--- config.mk ---
export PLATFORM = asap7
export DESIGN_NAME = serial_adder_flat
export DESIGN_NICKNAME = d
export VERILOG_FILES = /design/src/rtl/serial_adder_if.sv /design/src/rtl/serial_adder.sv /design/src/flat_wrapper.sv
export SDC_FILE = /design/constraint.sdc
export NUM_CORES = 1
export LEC_CHECK = 0
export BUFFER_PORTS_ARGS = -buffer_cell BUFx4_ASAP7_75t_R
export CAP_MARGIN = 20
export CORE_ASPECT_RATIO = 0.6
export CORE_MARGIN = 2.5
export CORE_UTILIZATION = 53
export CORNER = TC
export CTS_BUF_LIST = BUFx8_ASAP7_75t_R
export DETAILED_ROUTE_END_ITERATION = 8
export GPL_TIMING_DRIVEN = 1
export HOLD_SLACK_MARGIN = 15.0
export PLACE_DENSITY = 0.86
export SLEW_MARGIN = 20
export SYNTH_ARGS = -nofsm -noshare
export SYNTH_HDL_FRONTEND = slang
export SYNTH_SLANG_ARGS = --single-unit
--- constraint.sdc ---
# times in ps, capacitances in fF
create_clock -name clk -period 250 [get_ports clk]
set_input_delay 50 -clock clk [delete_from_list [all_inputs] [get_ports clk]]
set_output_delay 50 -clock clk [all_outputs]
set_load 0.5 [all_outputs]
--- src/rtl/serial_adder_if.sv ---
// Operand/result handshake bundle for the digit-serial adder.
// The master issues operations and consumes results; the slave is the adder.
interface serial_adder_if #(
    parameter int WIDTH = 16
);
    logic             start_valid;
    logic             start_ready;
    logic [WIDTH-1:0] a;
    logic [WIDTH-1:0] b;
    logic             cin;
    logic             sub;
    logic [WIDTH-1:0] sum;
    logic             cout;
    logic             ovf;
    logic             done_valid;
    logic             done_ready;

    modport master (
        output start_valid, a, b, cin, sub, done_ready,
        input  start_ready, sum, cout, ovf, done_valid
    );

    modport slave (
        input  start_valid, a, b, cin, sub, done_ready,
        output start_ready, sum, cout, ovf, done_valid
    );
endinterface

--- src/rtl/serial_adder.sv ---
// Digit-serial adder/subtractor: adds DIGIT bits per clock, LSB slice first,
// and presents the WIDTH-bit result with carry-out and signed overflow.
module serial_adder #(
    parameter int WIDTH = 16,
    parameter int DIGIT = 4
) (
    input  logic          clk,
    input  logic          rst_n,
    serial_adder_if.slave bus
);
    localparam int N  = WIDTH / DIGIT;
    localparam int CW = (N > 1) ? $clog2(N) : 1;
    localparam logic [CW-1:0] LAST = CW'(N - 1);

    typedef enum logic [1:0] {
        IDLE = 2'd0,
        RUN  = 2'd1,
        DONE = 2'd2
    } state_t;

    state_t           state_r;
    state_t           state_nxt_s;
    logic [WIDTH-1:0] a_r;
    logic [WIDTH-1:0] b_r;
    logic [WIDTH-1:0] sum_r;
    logic [WIDTH-1:0] a_nxt_s;
    logic [WIDTH-1:0] b_nxt_s;
    logic [CW-1:0]    cnt_r;
    logic             carry_r;
    logic             cout_r;
    logic             ovf_r;
    logic             start_ready_r;
    logic             done_valid_r;
    logic             accept_s;
    logic             last_s;
    logic [DIGIT:0]   slice_s;
    logic             msb_cin_s;

    assign accept_s  = (state_r == IDLE) && bus.start_valid;
    assign last_s    = (cnt_r == LAST);
    assign slice_s   = {1'b0, a_r[DIGIT-1:0]} + {1'b0, b_r[DIGIT-1:0]} + {{DIGIT{1'b0}}, carry_r};
    // Carry into the slice MSB recovered from the MSB sum bit and its operands.
    assign msb_cin_s = a_r[DIGIT-1] ^ b_r[DIGIT-1] ^ slice_s[DIGIT-1];

    // a_r doubles as the result accumulator: slice sums shift in from the top.
    generate
        if (DIGIT < WIDTH) begin : g_multi
            assign a_nxt_s = {slice_s[DIGIT-1:0], a_r[WIDTH-1:DIGIT]};
            assign b_nxt_s = {{DIGIT{1'b0}}, b_r[WIDTH-1:DIGIT]};
        end else begin : g_single
            assign a_nxt_s = slice_s[DIGIT-1:0];
            assign b_nxt_s = {WIDTH{1'b0}};
        end
    endgenerate

    assign bus.start_ready = start_ready_r;
    assign bus.done_valid  = done_valid_r;
    assign bus.sum         = sum_r;
    assign bus.cout        = cout_r;
    assign bus.ovf         = ovf_r;

    // State register.
    always_ff @(posedge clk or negedge rst_n) begin
        if (!rst_n) begin
            state_r <= IDLE;
        end else begin
            state_r <= state_nxt_s;
        end
    end

    // Next-state logic for the IDLE/RUN/DONE sequence.
    always_comb begin
        state_nxt_s = state_r;
        case (state_r)
            IDLE: if (bus.start_valid) state_nxt_s = RUN;  else state_nxt_s = IDLE;
            RUN:  if (last_s)          state_nxt_s = DONE; else state_nxt_s = RUN;
            DONE: if (bus.done_ready)  state_nxt_s = IDLE; else state_nxt_s = DONE;
            default: state_nxt_s = IDLE;
        endcase
    end

    // Operand capture, per-slice datapath and registered handshake outputs.
    always_ff @(posedge clk or negedge rst_n) begin
        if (!rst_n) begin
            a_r           <= {WIDTH{1'b0}};
            b_r           <= {WIDTH{1'b0}};
            sum_r         <= {WIDTH{1'b0}};
            cnt_r         <= {CW{1'b0}};
            carry_r       <= 1'b0;
            cout_r        <= 1'b0;
            ovf_r         <= 1'b0;
            start_ready_r <= 1'b1;
            done_valid_r  <= 1'b0;
        end else begin
            start_ready_r <= (state_nxt_s == IDLE);
            done_valid_r  <= (state_nxt_s == DONE);
            case (state_r)
                IDLE: begin
                    if (accept_s) begin
                        a_r     <= bus.a;
                        b_r     <= bus.sub ? ~bus.b : bus.b;
                        carry_r <= bus.cin ^ bus.sub;
                        cnt_r   <= {CW{1'b0}};
                    end
                end
                RUN: begin
                    a_r     <= a_nxt_s;
                    b_r     <= b_nxt_s;
                    carry_r <= slice_s[DIGIT];
                    cnt_r   <= cnt_r + CW'(1);
                    if (last_s) begin
                        sum_r  <= a_nxt_s;
                        cout_r <= slice_s[DIGIT];
                        ovf_r  <= msb_cin_s ^ slice_s[DIGIT];
                    end
                end
                default: begin
                end
            endcase
        end
    end
endmodule

--- src/flat_wrapper.sv ---
// flat-port wrapper written by rule: the top's interface ports become plain ports
module serial_adder_flat 
#(
    parameter int WIDTH = 16,
    parameter int DIGIT = 4
)
  (clk, rst_n, bus_start_valid, bus_a, bus_b, bus_cin, bus_sub, bus_done_ready, bus_start_ready, bus_sum, bus_cout, bus_ovf, bus_done_valid);
  serial_adder_if #(.WIDTH(WIDTH)) bus_i ();
  input  logic clk;
  input  logic rst_n;
  input wire logic [$bits(bus_i.start_valid)-1:0] bus_start_valid;
  input wire logic [$bits(bus_i.a)-1:0] bus_a;
  input wire logic [$bits(bus_i.b)-1:0] bus_b;
  input wire logic [$bits(bus_i.cin)-1:0] bus_cin;
  input wire logic [$bits(bus_i.sub)-1:0] bus_sub;
  input wire logic [$bits(bus_i.done_ready)-1:0] bus_done_ready;
  output wire logic [$bits(bus_i.start_ready)-1:0] bus_start_ready;
  output wire logic [$bits(bus_i.sum)-1:0] bus_sum;
  output wire logic [$bits(bus_i.cout)-1:0] bus_cout;
  output wire logic [$bits(bus_i.ovf)-1:0] bus_ovf;
  output wire logic [$bits(bus_i.done_valid)-1:0] bus_done_valid;
  assign bus_i.start_valid = bus_start_valid;
  assign bus_i.a = bus_a;
  assign bus_i.b = bus_b;
  assign bus_i.cin = bus_cin;
  assign bus_i.sub = bus_sub;
  assign bus_i.done_ready = bus_done_ready;
  assign bus_start_ready = bus_i.start_ready;
  assign bus_sum = bus_i.sum;
  assign bus_cout = bus_i.cout;
  assign bus_ovf = bus_i.ovf;
  assign bus_done_valid = bus_i.done_valid;
  serial_adder #(.WIDTH(WIDTH), .DIGIT(DIGIT)) u_core (.clk(clk), .rst_n(rst_n), .bus(bus_i));
endmodule
# After elaboration in Yosys (flattened, before gate mapping)

Index checks and enable logic that the tools add are counted.
Widths: inputs -> output; s select.

Register bits after elaboration: 57
Bits in latches: 0
Memory bits (writable): 0
Bits in read-only memories: 0
Input port bits: 38
Memories kept: 0

$add $sub $neg: 3
Multipliers: 0
Div/mod/pow operators: 0
$lt $le $gt $ge: 0
Equality and inequality tests: 5
Shift-type cells: 0
Multiplexer cells: 13
Bitwise logic cells: 5
Reduce and logical (&&, ||, !) cells: 6

Operators with widths:

| cell                | count |
|---|---|
| $pmux 16 s2         | 2 |
| $mux 16             | 3 |
| $not 16->16         | 1 |
| $eq 2x2->1 const B  | 3 |
| $mux 2              | 3 |
| $pmux 2 s3          | 1 |
| $add 4x4->5         | 1 |
| $add 5x1->5         | 1 |
| $logic_not 2->1     | 2 |
| $pmux 2 s2          | 1 |
| $reduce_and 2->1    | 2 |
| $xor 1x1->1         | 4 |
| $add 2x1->2 const B | 1 |
| $eq 2x1->1 const B  | 1 |
| $mux 1              | 2 |
| $ne 2x1->1 const B  | 1 |
| $pmux 1 s2          | 1 |
| $reduce_bool 2->1   | 1 |
| $logic_and 1x1->1   | 1 |

# Depth between registers and ports, before layout

Gate-level depths: netlist of run 1.

Word-level depth: 4
Mapped depth: 7
Gate-level depth less buffers: 7

# Worst setup path after synthesis of run 1

Ideal clock, no wire load.

Kind: reg2reg
Start: register u_core.a_r[0]
End: register u_core.sum_r[14], in the netlist u_core.bus.sum[14]
Library setup time: 18.9 ps
Arrival: 268.4 ps
Path slack: -37.4 ps
Stages on the path, launching flop included: 8
Buffers on the path: 0
Cell sequence: DFFASRHQNx1 > INVx1 > FAx1 > FAx1 > XNOR2x2 > XNOR2x2 > OR2x4 > OA21x2

Cells in the longest elaborated chain, start to end: 2

RTL lines:

| item                     | line                | source |
|---|---|---|
| start: declaration       | serial_adder.sv:23  | `logic [WIDTH-1:0] a_r;` |
| start signal: assignment | serial_adder.sv:85  | `a_r <= {WIDTH{1'b0}};` |
| start signal: assignment | serial_adder.sv:100 | `a_r <= bus.a;` |
| start signal: assignment | serial_adder.sv:107 | `a_r <= a_nxt_s;` |
| $add 4x4->5              | serial_adder.sv:41  | `assign slice_s = {1'b0, a_r[DIGIT-1:0]} + {1'b0, b_r[DIGIT-1:0]} + {{DIGIT{1'b0}}, carry_r};` |
| $add 5x1->5              | serial_adder.sv:41  |  |
| end signal: assignment   | serial_adder.sv:87  | `sum_r <= {WIDTH{1'b0}};` |
| end signal: assignment   | serial_adder.sv:112 | `sum_r <= a_nxt_s;` |
| end: declaration         | serial_adder.sv:25  | `logic [WIDTH-1:0] sum_r;` |

No other way between the ends.
A chain may end at the register's enable or synchronous reset.

# Worst setup path in the final report of run 1

Same ends and word-level chain as after synthesis.

==> summary.md, run 1 <==
| Metric | Value |
|---|---|
| Run status | complete, but fails checks |
| Failing checks | setup timing |
| Worst EP required | 283 ps |
| Ys flop type | DFFASRHQNx1 |
| Die H | 12.1 um |
| Final worst-path setup slack | -30.2 ps |
| Max Cap Viol | 0 |
| Clock sink total | 56 |
| Async SR Flop Fraction | 100% |
| # nets final | 449 |
| Drt total wl | 921 um |
| Yosys reg bits | 56 |
| Hpwl dp | 719 um |
| FMAX | 3570 MHz |
| Ports | 58 |
| Chip Width | 16.8 um |
| Ordered list of cells on the worst path | INVx1 > FAx1 > FAx1 > XNOR2x2 > XNOR2x2 > OR2x6 > OA21x2 |
| Synth Instances | 279 |
| CP Max Fanout | 2 |
| CP arrival | 313 ps |
| Mapped cell area | 44.5 um2 |
| Die area | 204 um2 |
| HP Class | primary input to asynchronous set/reset pin |
| GRT Overall Usage | 5.55% |
| Crit start category | register |
| Worst slew pin tran | 116 ps |
| Hold slack | 16.5 ps |
| Syn Area/Cell | 0.159 um2 |
| Routed Antenna Nets | 0 |
| Vias in the first global route | 2855 |
| Slowest stage delay, CP | 64 ps |
| WL/cell | 2.00 um |
| Grt total ovfl | 0 |
| DR iter-0 viols | 86 |
| R2R depth | 7 |
| Worst Setup Path Type | register to register |
| Share of post-route cells with drive strength above 1 | 43.2% |
| Period utilization | 112% |
| Relative slew slack | 63.8% |
| Layout area overhead | 26.1% |
| CTS Hold Bufs | 0 |
| Pwr dens | 30900 mW/mm2 |
| Site row count | 25 |
| Initial Util | 56.0% |
| Core Box Area | 79.5 um2 |
| Clock-pin slew on the worst setup and hold paths | 20 ps |
| Residual DRC | 0 |
| Pin count of the biggest net entering global routing | 46 |
| Fin crit period | 280 ps |
| Dpl ws | -32.7 ps |
| First-pass GRT wire length | 1480 um |
| Max-slew violations | 0 |
| Distinct cell type count after synthesis | 37 |
| YS warnings | 1 |
| Final core occ | 70.6% |
| Unrepaired setup endpoints after global routing | yes |
| Final Wtd Congestion | 0.535 |
| Clock root cell | BUFx8 |
| Register area share after synthesis | 47.7% |
| Static Leak | 38.5 nW |
| Via density | 6.60 |
| Slowest stage cell, crit path | DFFASRHQNx1 |
| Diodes inserted | 0 |
| Longest Clk Path Bufs | 2 |
| H-tree depth | 2 |
| Max rail drop VDD | 10.4 mV |
| CTS tree | built |
| CP Capture Type | register |
| Final Hold Vio Count | 0 |
| Worst-Skew Late Latency | 51 ps |
| Clock Skew | 3.30 ps |
| Via count | 3035 |
| IO Port Bufs | 57 |
| Setup violators final | 10 |
| Drt pass-1 iters | 5 |
| Total CTS buffers | 5 |
==> worst max-delay path: cells and delay by family, from the launching register on <==
family / cells / cell delay (ps)
buffers and inverters: 1 / 18
AND/OR/NAND/NOR: 1 / 21
AO/OA/AOI/OAI: 1 / 20
XOR/XNOR: 2 / 73
adder cells (fa/ha/maj): 2 / 68
flip-flops: 1 / 64
==> kinds of logic (layout without fill, tap and decap cells) <==
kind of cell / after synthesis / in the layout / share of synthesized area [%]
AOI/OAI and AO/OA: 79 / 79 / 22.7
xor gates and xnor gates: 21 / 21 / 7.60
adders and majority gates: 4 / 4 / 1.51
buffers and inverters: 69 / 145 / 9.51
DFF: 56 / 56 / 47.7
other: 1 / 56 / 0.0983
and+or+nand+nor: 49 / 49 / 10.8
==> layout make-up <==
| type | count | area, um2 |
|---|---|---|
| Fill cell | 385 | 23.4 |
| Inverter | 52 | 2.36 |
| Clock inverter | 3 | 0.219 |
| Tap cell | 50 | 1.46 |
| Tie cell | 56 | 2.45 |
| Multi-Input combinational cell | 153 | 19.0 |
| Sequential cell | 56 | 21.2 |
| Clock buffer | 5 | 0.875 |
| Timing Repair Buffer | 85 | 8.47 |
==> flip-flops by register name, indices dropped and copies added (netlist names) <==
| name | count |
|---|---|
| u_core.a_r | 16 |
| u_core.b_r | 16 |
| u_core.bus.cout | 1 |
| u_core.bus.done_valid | 1 |
| u_core.bus.ovf | 1 |
| u_core.bus.start_ready | 1 |
| u_core.bus.sum | 16 |
| u_core.carry_r | 1 |
| u_core.cnt_r | 2 |
| u_core.state_r | 1 |
==> power by group <==
group | total, mW | switching, mW | internal, mW
clock | 0.161 | 0.0879 | 0.0733
sequential | 0.562 | 0.111 | 0.451
combinational | 1.01 | 0.442 | 0.569
total | 1.73 | 0.641 | 1.09
==> Yosys cell counts (all sizes together), types with 2 or more instances <==
master,count,share of area [%]
DFFASRHQN,56,48
INV,52,5.3
AOI21,26,6.8
XNOR2,19,6.9
BUF,17,4.2
OR3,15,3.0
OA211,14,3.7
AND2,13,3.3
OA222,11,4.3
OA21,10,2.3
NAND2,8,1.6
OAI22,5,1.6
OR2,5,1.0
AO21,4,0.79
NOR2,4,0.79
OAI21,3,0.79
AND3,2,0.39
AO221,2,0.66
FA,2,0.92
MAJ,2,0.59
NOR3,2,0.72
XOR2,2,0.72
==> per-layer routing <==
layer / GRT usage [%] / vias up / wire (um)
M6: 0 / 0 / 0
M4: 3.00 / 34 / 145
M7: 0 / - / 0
M1: - / 1127 / -
M5: 1.80 / 0 / 47
M2: 13.2 / 1639 / 329
M3: 9.37 / 235 / 399
==> timing repair <==
action                                  4_1_cts  5_1_grt
resized for setup                             1        2
endpoints found under the setup margin       15       19
setup buffers                                 4        2
pin swaps                                     6        4
==> stage by stage <==
stage | instances | power, mW | instance area (um2) | TNS [ps]
4_1_cts | 458 | 1.72 | 55.9 | -220
5_1_grt | 460 | 1.80 | 56.1 | -292
3_5_place_dp | 446 | 1.53 | 54.4 | -220
6_report | 460 | 1.73 | 56.1 | -204
3_3_place_gp | 446 | 1.52 | 54.4 | -166
2_1_floorplan | 334 | 1.31 | 46.9 | -98.6
==> final timing paths <==
kind	start	endpoint	slack [ps]
worst max-delay path	u_core.a_r[0]	u_core.bus.sum[14]	-30
worst max register to register	u_core.a_r[0]	u_core.bus.sum[14]	-30
min in group clk	bus_start_valid	u_core.bus.start_ready	18
worst min-delay path	rst_n	u_core.b_r[6]	17
worst min register to register	u_core.b_r[11]	u_core.b_r[11]	57
max in group asynchronous	rst_n	u_core.bus.ovf	160
==> cells in the final DEF (no fill, tap or decap), drive strengths merged <==
| master | count |
|---|---|
| OA31 | 1 |
| NOR2 | 4 |
| AO31 | 1 |
| OA211 | 14 |
| XNOR2 | 19 |
| NOR3 | 2 |
| OA21 | 10 |
| INV | 55 |
| AND3 | 2 |
| OR3 | 15 |
| AND2 | 13 |
| DFFASRHQN | 56 |
| AO222 | 1 |
| OAI21 | 3 |
| OA222 | 11 |
| XOR2 | 2 |
| TIEHI | 56 |
| BUF | 90 |
| FA | 2 |
| OR2 | 5 |
| AO21 | 4 |
| OAI22 | 5 |
| OA22 | 1 |
| AOI21 | 26 |
| NAND2 | 8 |
| MAJ | 2 |
| AO221 | 2 |
(Power assumes the default switching activity.)
==> run 2: changes to the inputs <==
--- a/config.mk
+++ b/config.mk
@@ -9,13 +9,13 @@
 export CAP_MARGIN = 20
 export CORE_ASPECT_RATIO = 0.6
 export CORE_MARGIN = 2.5
-export CORE_UTILIZATION = 53
+export CORE_UTILIZATION = 55
 export CORNER = TC
 export CTS_BUF_LIST = BUFx8_ASAP7_75t_R
 export DETAILED_ROUTE_END_ITERATION = 8
 export GPL_TIMING_DRIVEN = 1
 export HOLD_SLACK_MARGIN = 15.0
-export PLACE_DENSITY = 0.86
+export PLACE_DENSITY = 0.85
 export SLEW_MARGIN = 20
 export SYNTH_ARGS = -nofsm -noshare
 export SYNTH_HDL_FRONTEND = slang
==> constraint.sdc (replaced) <==
# times in ps, capacitances in fF
create_clock -name clk -period 290 [get_ports clk]
set_input_delay 58 -clock clk [delete_from_list [all_inputs] [get_ports clk]]
set_output_delay 58 -clock clk [all_outputs]
set_load 0.5 [all_outputs]
==> summary.md, run 2 (synthesis gave the netlist of run 1 again) <==
| Metric | Value |
|---|---|
| First-pass GRT wire length | 1440 um (-2.9%) |
| Clock Skew | 2.90 ps (-0.400 ps) |
| Most frequent cells in the layout | 57 x BUFx4, 56 x DFFASRHQNx1, 56 x TIEHIx1, 49 x INVx1, 26 x AOI21x1 |
| Final instance area | 54.6 um2 (-2.6%) |
| M3 Wirelength | 390 um (-2.3%) |
| Routed Antenna Nets | 0 (unchanged) |
| Pin count of the biggest net entering global routing | 40 (-13%) |
| Static Leak | 36.2 nW (-5.8%) |
| Clk network pwr share | 9.3% (about the same) |
| Leading cell type in the layout, fill and taps excluded | BUFx4 |
| Worst r2r src | u_core.b_r[0] |
| Crit path capture | u_core.bus.sum[14] |
| Diodes inserted | 0 (unchanged) |
| Period utilization | 99.4% (-13 points) |
| Final core occ | 70.1% (-0.55 points) |
| GRT Overall Usage | 5.67% (+0.12 points) |
| CP Max Fanout | 3 (+1) |
| Worst R2R End | u_core.bus.sum[14] |
| Filler cells | 416 (+8.1%) |
| Total power | 1.42 mW (-18%) |
| Worst slew pin tran | 118 ps (+2.55 ps) |
| Setup violators final | 0 (-10) |
| Sw frac | 37.5% (+0.48 points) |
| H-tree depth | 2 (unchanged) |
| Relative slew slack | 63.0% (-0.80 points) |
| Crit start category | register |
| CP startpoint | u_core.b_r[0] |
| Site row count | 25 (unchanged) |
| Max Cap Viol | 0 (unchanged) |
| Worst EP required | 323 ps (+40 ps) |
| Clock sink total | 56 (unchanged) |
| CP Capture Type | register |
| Ports | 58 (unchanged) |
| Hold slack | 20.1 ps (+3.60 ps) |
| Chip Width | 16.6 um (-1.3%) |
| Layout area overhead | 22.8% |
| HP Class | primary input to asynchronous set/reset pin |
| CTS Hold Bufs | 0 (unchanged) |
| Max rail drop VDD | 9.28 mV (-11%) |
| Reg2Reg Setup Slack | 2 ps (+32 ps) |
| Core Box Area | 78.0 um2 (-1.8%) |
| Internal | 0.886 mW (-19%) |
| Grt total ovfl | 0 (unchanged) |
| Placed cell area | 53.3 um2 (-1.9%) |
| Die H | 12.0 um (-1.1%) |
| Share of post-route cells with drive strength above 1 | 40.9% (-2.3 points) |
| DR iter-0 viols | 68 (-21%) |
| Routed M4 length | 144 um (-0.69%) |
| Final Hold Vio Count | 0 (unchanged) |
| Vias in the first global route | 2781 (-2.6%) |
| # nets final | 436 (-2.9%) |
| Pwr dens | 25900 mW/mm2 (-16%) |
| Net Sw Power | 0.531 mW (-17%) |
| Die area | 199 um2 (-2.4%) |
| Unrepaired setup endpoints after global routing | yes |
| Run status | complete, no violations |
| Clock root cell | BUFx8 |
| Final Wtd Congestion | 0.540 (+0.88%) |
| Drt total wl | 910 um (-1.2%) |
| Total CTS buffers | 5 (unchanged) |
| Fin Setup TNS | 0 ps (+204 ps) |
| Via density | 6.71 (+1.7%) |
| Residual DRC | 0 (unchanged) |
| Longest Clk Path Bufs | 2 (unchanged) |
| WL/cell | 2.04 um (+1.9%) |
| Worst Setup Path Type | register to register |
| Flop pwr share | 34.3% (+1.9 points) |
| Max-slew violations | 0 (unchanged) |
| M2 wire length | 336 um (+2.1%) |
| FMAX | 3470 MHz (-2.8%) |
| CTS tree | built |
| CP arrival | 321 ps (+8 ps) |
| Hpwl dp | 712 um (-0.97%) |
| Part of the power in combinational logic | 56.3% (-2.0 points) |
| Clock-pin slew on the worst setup and hold paths | 19 ps (about the same) |
| IO Port Bufs | 57 (unchanged) |
| Via count | 2993 (-1.4%) |
| FF/Latch Area | 21.2 um2 (unchanged) |
| Worst-Skew Late Latency | 50 ps (about the same) |
| Fin crit period | 288 ps (+8.11 ps) |
| R2R depth | 7 (unchanged) |
| Drt pass-1 iters | 4 (-1) |
| Area of the multi-input gates | 19.0 um2 (unchanged) |
| Initial Util | 57.0% (+1.0 points) |
-- run 2: cell types whose count changed in the layout (fill, tap and decap cells not counted), sizes merged --
cell	previous run	this run
BUF	90	77
INV	55	54
-- run 2: final cells by class --
type,count,area share (%)
tie cells,56,4.48
clock buffers,5,1.60
flip-flops and latches,56,38.8
inverters,52,4.32
multi-input cells,153,34.8
well taps,50,2.67
clock inverters,2,0.187
repair buffers,72,13.0
-- run 2: per-layer routing --
layer / part of all wire (%) / vias to the layer above / track usage [%]
M7: 0 / - / 0
M6: 0 / 0 / 0
M5: 4.3 / 0 / 1.63
M4: 16 / 36 / 3.13
M3: 43 / 235 / 10.0
M2: 37 / 1623 / 13.0
M1: - / 1099 / -
-- run 2: per-stage QoR --
step | std cells | setup slack, ps
after floorplan | 334 | 2.64
after global placement | 436 | -0.123
after detailed placement | 436 | -4.58
after CTS | 445 | -3.69
after global routing | 446 | -10.9
final | 446 | 1.67
-- run 2: critical path: stages, from the launching register on --
cell	delay (ps)
DFFASRHQNx1	66
INVx2	15
FAx1	29
FAx1	44
XNOR2x2	45
XNOR2x2	31
OR2x6	21
OA21x2	21
-- run 2: worst min-delay path by stage --
| stage | startpoint | to | slack, ps | cells past startpoint |
|---|---|---|---|---|
| 4_1_cts | bus_start_valid | u_core.bus.start_ready | 25 | 2 |
| 3_3_place_gp | u_core.b_r[15] | u_core.b_r[15] | 56 | 1 |
| 2_1_floorplan | rst_n | u_core.bus.start_ready | 31 | 0 |
| 5_1_grt | rst_n | u_core.b_r[6] | 22 | 1 |
| 6_report | rst_n | u_core.b_r[10] | 20 | 1 |
| 3_5_place_dp | u_core.b_r[12] | u_core.b_r[12] | 57 | 1 |
-- run 2: power by group through the flow --
stage	Combinational [mW]	Sequential (mW)	Clock, mW
2_1_floorplan	0.651	0.477	0
6_report	0.798	0.486	0.132
4_1_cts	0.799	0.486	0.132
5_1_grt	0.839	0.494	0.139
3_5_place_dp	0.783	0.495	0
3_3_place_gp	0.771	0.494	0
-- run 2: repair_timing --
| item | CTS | global route |
|---|---|---|
| setup buffers | 2 | 1 |
| setup endpoints to repair | 2 | 3 |
| pin swaps | 2 | 2 |
| gates resized for setup | 1 | 1 |
==> run 3: changes to the inputs <==
--- a/config.mk
+++ b/config.mk
@@ -5,17 +5,19 @@
 export SDC_FILE = /design/constraint.sdc
 export NUM_CORES = 1
 export LEC_CHECK = 0
+export ABC_AREA = 1
 export BUFFER_PORTS_ARGS = -buffer_cell BUFx4_ASAP7_75t_R
 export CAP_MARGIN = 20
 export CORE_ASPECT_RATIO = 0.6
-export CORE_MARGIN = 2.5
+export CORE_MARGIN = 1.5
 export CORE_UTILIZATION = 55
 export CORNER = TC
 export CTS_BUF_LIST = BUFx8_ASAP7_75t_R
 export DETAILED_ROUTE_END_ITERATION = 8
 export GPL_TIMING_DRIVEN = 1
 export HOLD_SLACK_MARGIN = 15.0
-export PLACE_DENSITY = 0.85
+export PLACE_DENSITY = 0.86
+export RECOVER_POWER = 25
 export SLEW_MARGIN = 20
 export SYNTH_ARGS = -nofsm -noshare
 export SYNTH_HDL_FRONTEND = slang
==> summary.md, run 3 <==
| Metric | Value |
|---|---|
| Sw frac | 39.1% (+1.6 points) |
| Ports | 58 (unchanged) |
| Clk network pwr share | 12.2% (+2.9 points) |
| Clock root cell | BUFx8 |
| Cts repair resizes | 0 (-1) |
| CTS Hold Bufs | 0 (unchanged) |
| Register area share after synthesis | 49.5% (+1.7 points) |
| Static Leak | 34.2 nW (-5.8%) |
| Chip Width | 14.4 um (-13%) |
| Most area-hungry cell type in the Yosys netlist | DFFASRHQNx1 |
| Fin Setup TNS | 0 ps (unchanged) |
| Core Box Area | 73.5 um2 (-5.8%) |
| Ordered list of cells on the worst path | BUFx3 > AND3x1 > INVx1 > OAI22x1 |
| Most common cell in the synthesized netlist | DFFASRHQNx1 |
| Worst slew pin tran | 197 ps (+78.4 ps) |
| Drt total wl | 861 um (-5.4%) |
| Clock Skew | 2.88 ps (-0.0207 ps) |
| Fin crit period | 265 ps (-22.9 ps) |
| Max rail drop VDD | 7.58 mV (-18%) |
| Worst Setup Path Type | register to register |
| Initial Util | 58.4% (+1.4 points) |
| Final Hold Vio Count | 0 (unchanged) |
| Routed Antenna Nets | 0 (unchanged) |
| Pwr dens | 22800 mW/mm2 (-12%) |
| CTS tree | built |
| CP Buf/Inv Count | 2 (+1) |
| Hold slack | 36.6 ps (+16.5 ps) |
| Die H | 9.84 um (-18%) |
| Layout area overhead | 22.5% |
| YS warnings | 1 (unchanged) |
| Clock-pin slew on the worst setup and hold paths | 19 ps (about the same) |
| Residual DRC | 0 (unchanged) |
| CP arrival | 298 ps (-23 ps) |
| Part of the power in combinational logic | 53.2% (-3.1 points) |
| Flop pwr share | 34.6% (+0.3 points) |
| HP Class | primary input to register |
| WL/cell | 1.98 um (-3.0%) |
| Pin count of the biggest net entering global routing | 45 (+13%) |
| Synth top cells by count | 56 x DFFASRHQNx1, 43 x INVx1, 32 x NOR2x1 |
| Worst EP required | 322 ps (about the same) |
| Delay-heaviest family, CP | buffers and inverters |
| H-tree depth | 2 (unchanged) |
| Site row count | 24 (-4.0%) |
| Unrepaired setup endpoints after global routing | no |
| Drt pass-1 iters | 4 (unchanged) |
| Slowest stage cell, crit path | DFFASRHQNx1 |
| CP Max Fanout | 16 (+13) |
| Distinct cell type count after synthesis | 32 (-14%) |
| Filler cells | 378 (-9.1%) |
| CP Capture Type | register |
| Reg2Reg Setup Slack | 25 ps (+23 ps) |
| Share of post-route cells with drive strength above 1 | 30.0% (-11 points) |
| Total CTS buffers | 5 (unchanged) |
| Synth Instances | 278 (-0.36%) |
| Slowest stage delay, CP | 74 ps (+8 ps) |
| Max Cap Viol | 0 (unchanged) |
| Internal | 0.728 mW (-18%) |
| Yosys reg bits | 56 (unchanged) |
| # nets final | 426 (-2.3%) |
| Setup violators final | 0 (unchanged) |
| Mapped cell area | 42.9 um2 (-3.5%) |
| Crit start category | register |
| Run status | complete, no violations |
| Via density | 6.83 (+1.8%) |
| Placed cell area | 51.4 um2 (-3.6%) |
| Diodes inserted | 0 (unchanged) |
| Worst-Skew Late Latency | 50 ps (about the same) |
| Hpwl dp | 654 um (-8.2%) |
| DR iter-0 viols | 116 (+71%) |
| Synth top area share | 49.5% (+1.7 points) |
| Async SR Flop Fraction | 100% (unchanged) |
| Synth area leaders | DFFASRHQNx1 49%, NOR2x1 6.5%, XOR2x2 6.4% |
| Period utilization | 91.5% (-7.9 points) |
| Final instance area | 52.6 um2 (-3.8%) |
| Vias in the first global route | 2644 (-4.9%) |
| Syn Area/Cell | 0.154 um2 (-3.2%) |
| GRT Overall Usage | 7.58% (+1.9 points) |
| Grt total ovfl | 0 (unchanged) |
| Final Wtd Congestion | 0.514 (-4.8%) |
| IO Port Bufs | 57 (unchanged) |
| Ys flop type | DFFASRHQNx1 |
| Total setup buffers inserted after CTS | 0 (-2) |
| Via count | 2973 (-0.67%) |
| Clock sink total | 56 (unchanged) |
| First-pass GRT wire length | 1370 um (-4.7%) |
| Net Sw Power | 0.468 mW (-12%) |
| Longest Clk Path Bufs | 2 (unchanged) |
| Relative slew slack | 38.5% (-25 points) |
| Max-slew violations | 0 (unchanged) |
| Die area | 142 um2 (-29%) |
| FMAX | 3770 MHz (+8.6%) |
| Most frequent cells in the layout | 56 x BUFx4, 56 x DFFASRHQNx1, 56 x TIEHIx1, 43 x INVx1, 32 x NOR2x1 |
## run 3: cell types whose count changed after synthesis, sizes merged, moves of 15 or more
cell   change
NOR2      +29
AO21      +28
AOI21     -24
AO32      +15
XOR2      +15
## run 3: power by group through the flow
stage	combinational, mW	clock (mW)	sequential, mW
final	0.636	0.146	0.414
after global routing	0.665	0.153	0.418
after CTS	0.635	0.147	0.414
after detailed placement	0.633	0	0.419
after global placement	0.624	0	0.417
after floorplan	0.539	0	0.410
## run 3: cell families (layout without fill, tap and decap cells)
kind of cell,after synthesis,in the layout,share of synthesized area (%)
other cells,1,56,0.102
simple gates,59,59,12.4
flops,56,56,49.5
fa+ha+maj,2,2,0.951
xor+xnor,22,22,8.22
compound gates,75,75,19.9
buf+inv,63,117,8.93
## run 3: layer usage
metal / GRT usage, % / routed length, um / up-vias
M1: - / - / 1077
M2: 18.3 / 309 / 1594
M3: 13.0 / 373 / 264
M4: 3.50 / 143 / 38
M5: 2.54 / 35 / 0
M6: 0 / 0 / 0
M7: 0 / 0 / -
## run 3: worst register-to-register path: stages, from the launching register on
cell and delay, ps:
DFFASRHQNx1 74, BUFx3 37, AND3x1 68, INVx1 46, OAI22x1 23
## run 3: path summary, 6_finish.rpt
path | start | endpoint | depth (start not counted)
worst max register to register | u_core.bus.done_valid | u_core.b_r[13] | 4
worst min register to register | u_core.b_r[12] | u_core.b_r[12] | 1
max in group asynchronous | rst_n | u_core.b_r[12] | 2
worst max-delay path | u_core.bus.done_valid | u_core.b_r[13] | 4
min in group asynchronous | rst_n | u_core.bus.sum[1] | 1
worst min-delay path | bus_a[15] | u_core.a_r[15] | 3
## run 3: area by class of cell
type | instances | area, um2 | area share, %
flip-flops and latches | 56 | 21.2 | 40.4
multi-input cells | 158 | 17.8 | 33.9
repair buffers | 63 | 6.37 | 12.1
tie cells | 56 | 2.45 | 4.66
inverters | 46 | 2.13 | 4.05
well taps | 48 | 1.40 | 2.66
clock buffers | 6 | 1.05 | 2.00
clock inverters | 2 | 0.117 | 0.222
## run 3: stage by stage
step | setup WS, ps | cells | utilization, % | power [mW]
global placement | 28.6 | 427 | 70.0 | 1.04
global route | 16.4 | 435 | 71.5 | 1.24
CTS | 28.2 | 435 | 71.6 | 1.20
finish | 24.6 | 435 | 71.5 | 1.20
floorplan | 25.8 | 333 | - | 0.950
detailed placement | 26.5 | 427 | 70.0 | 1.05
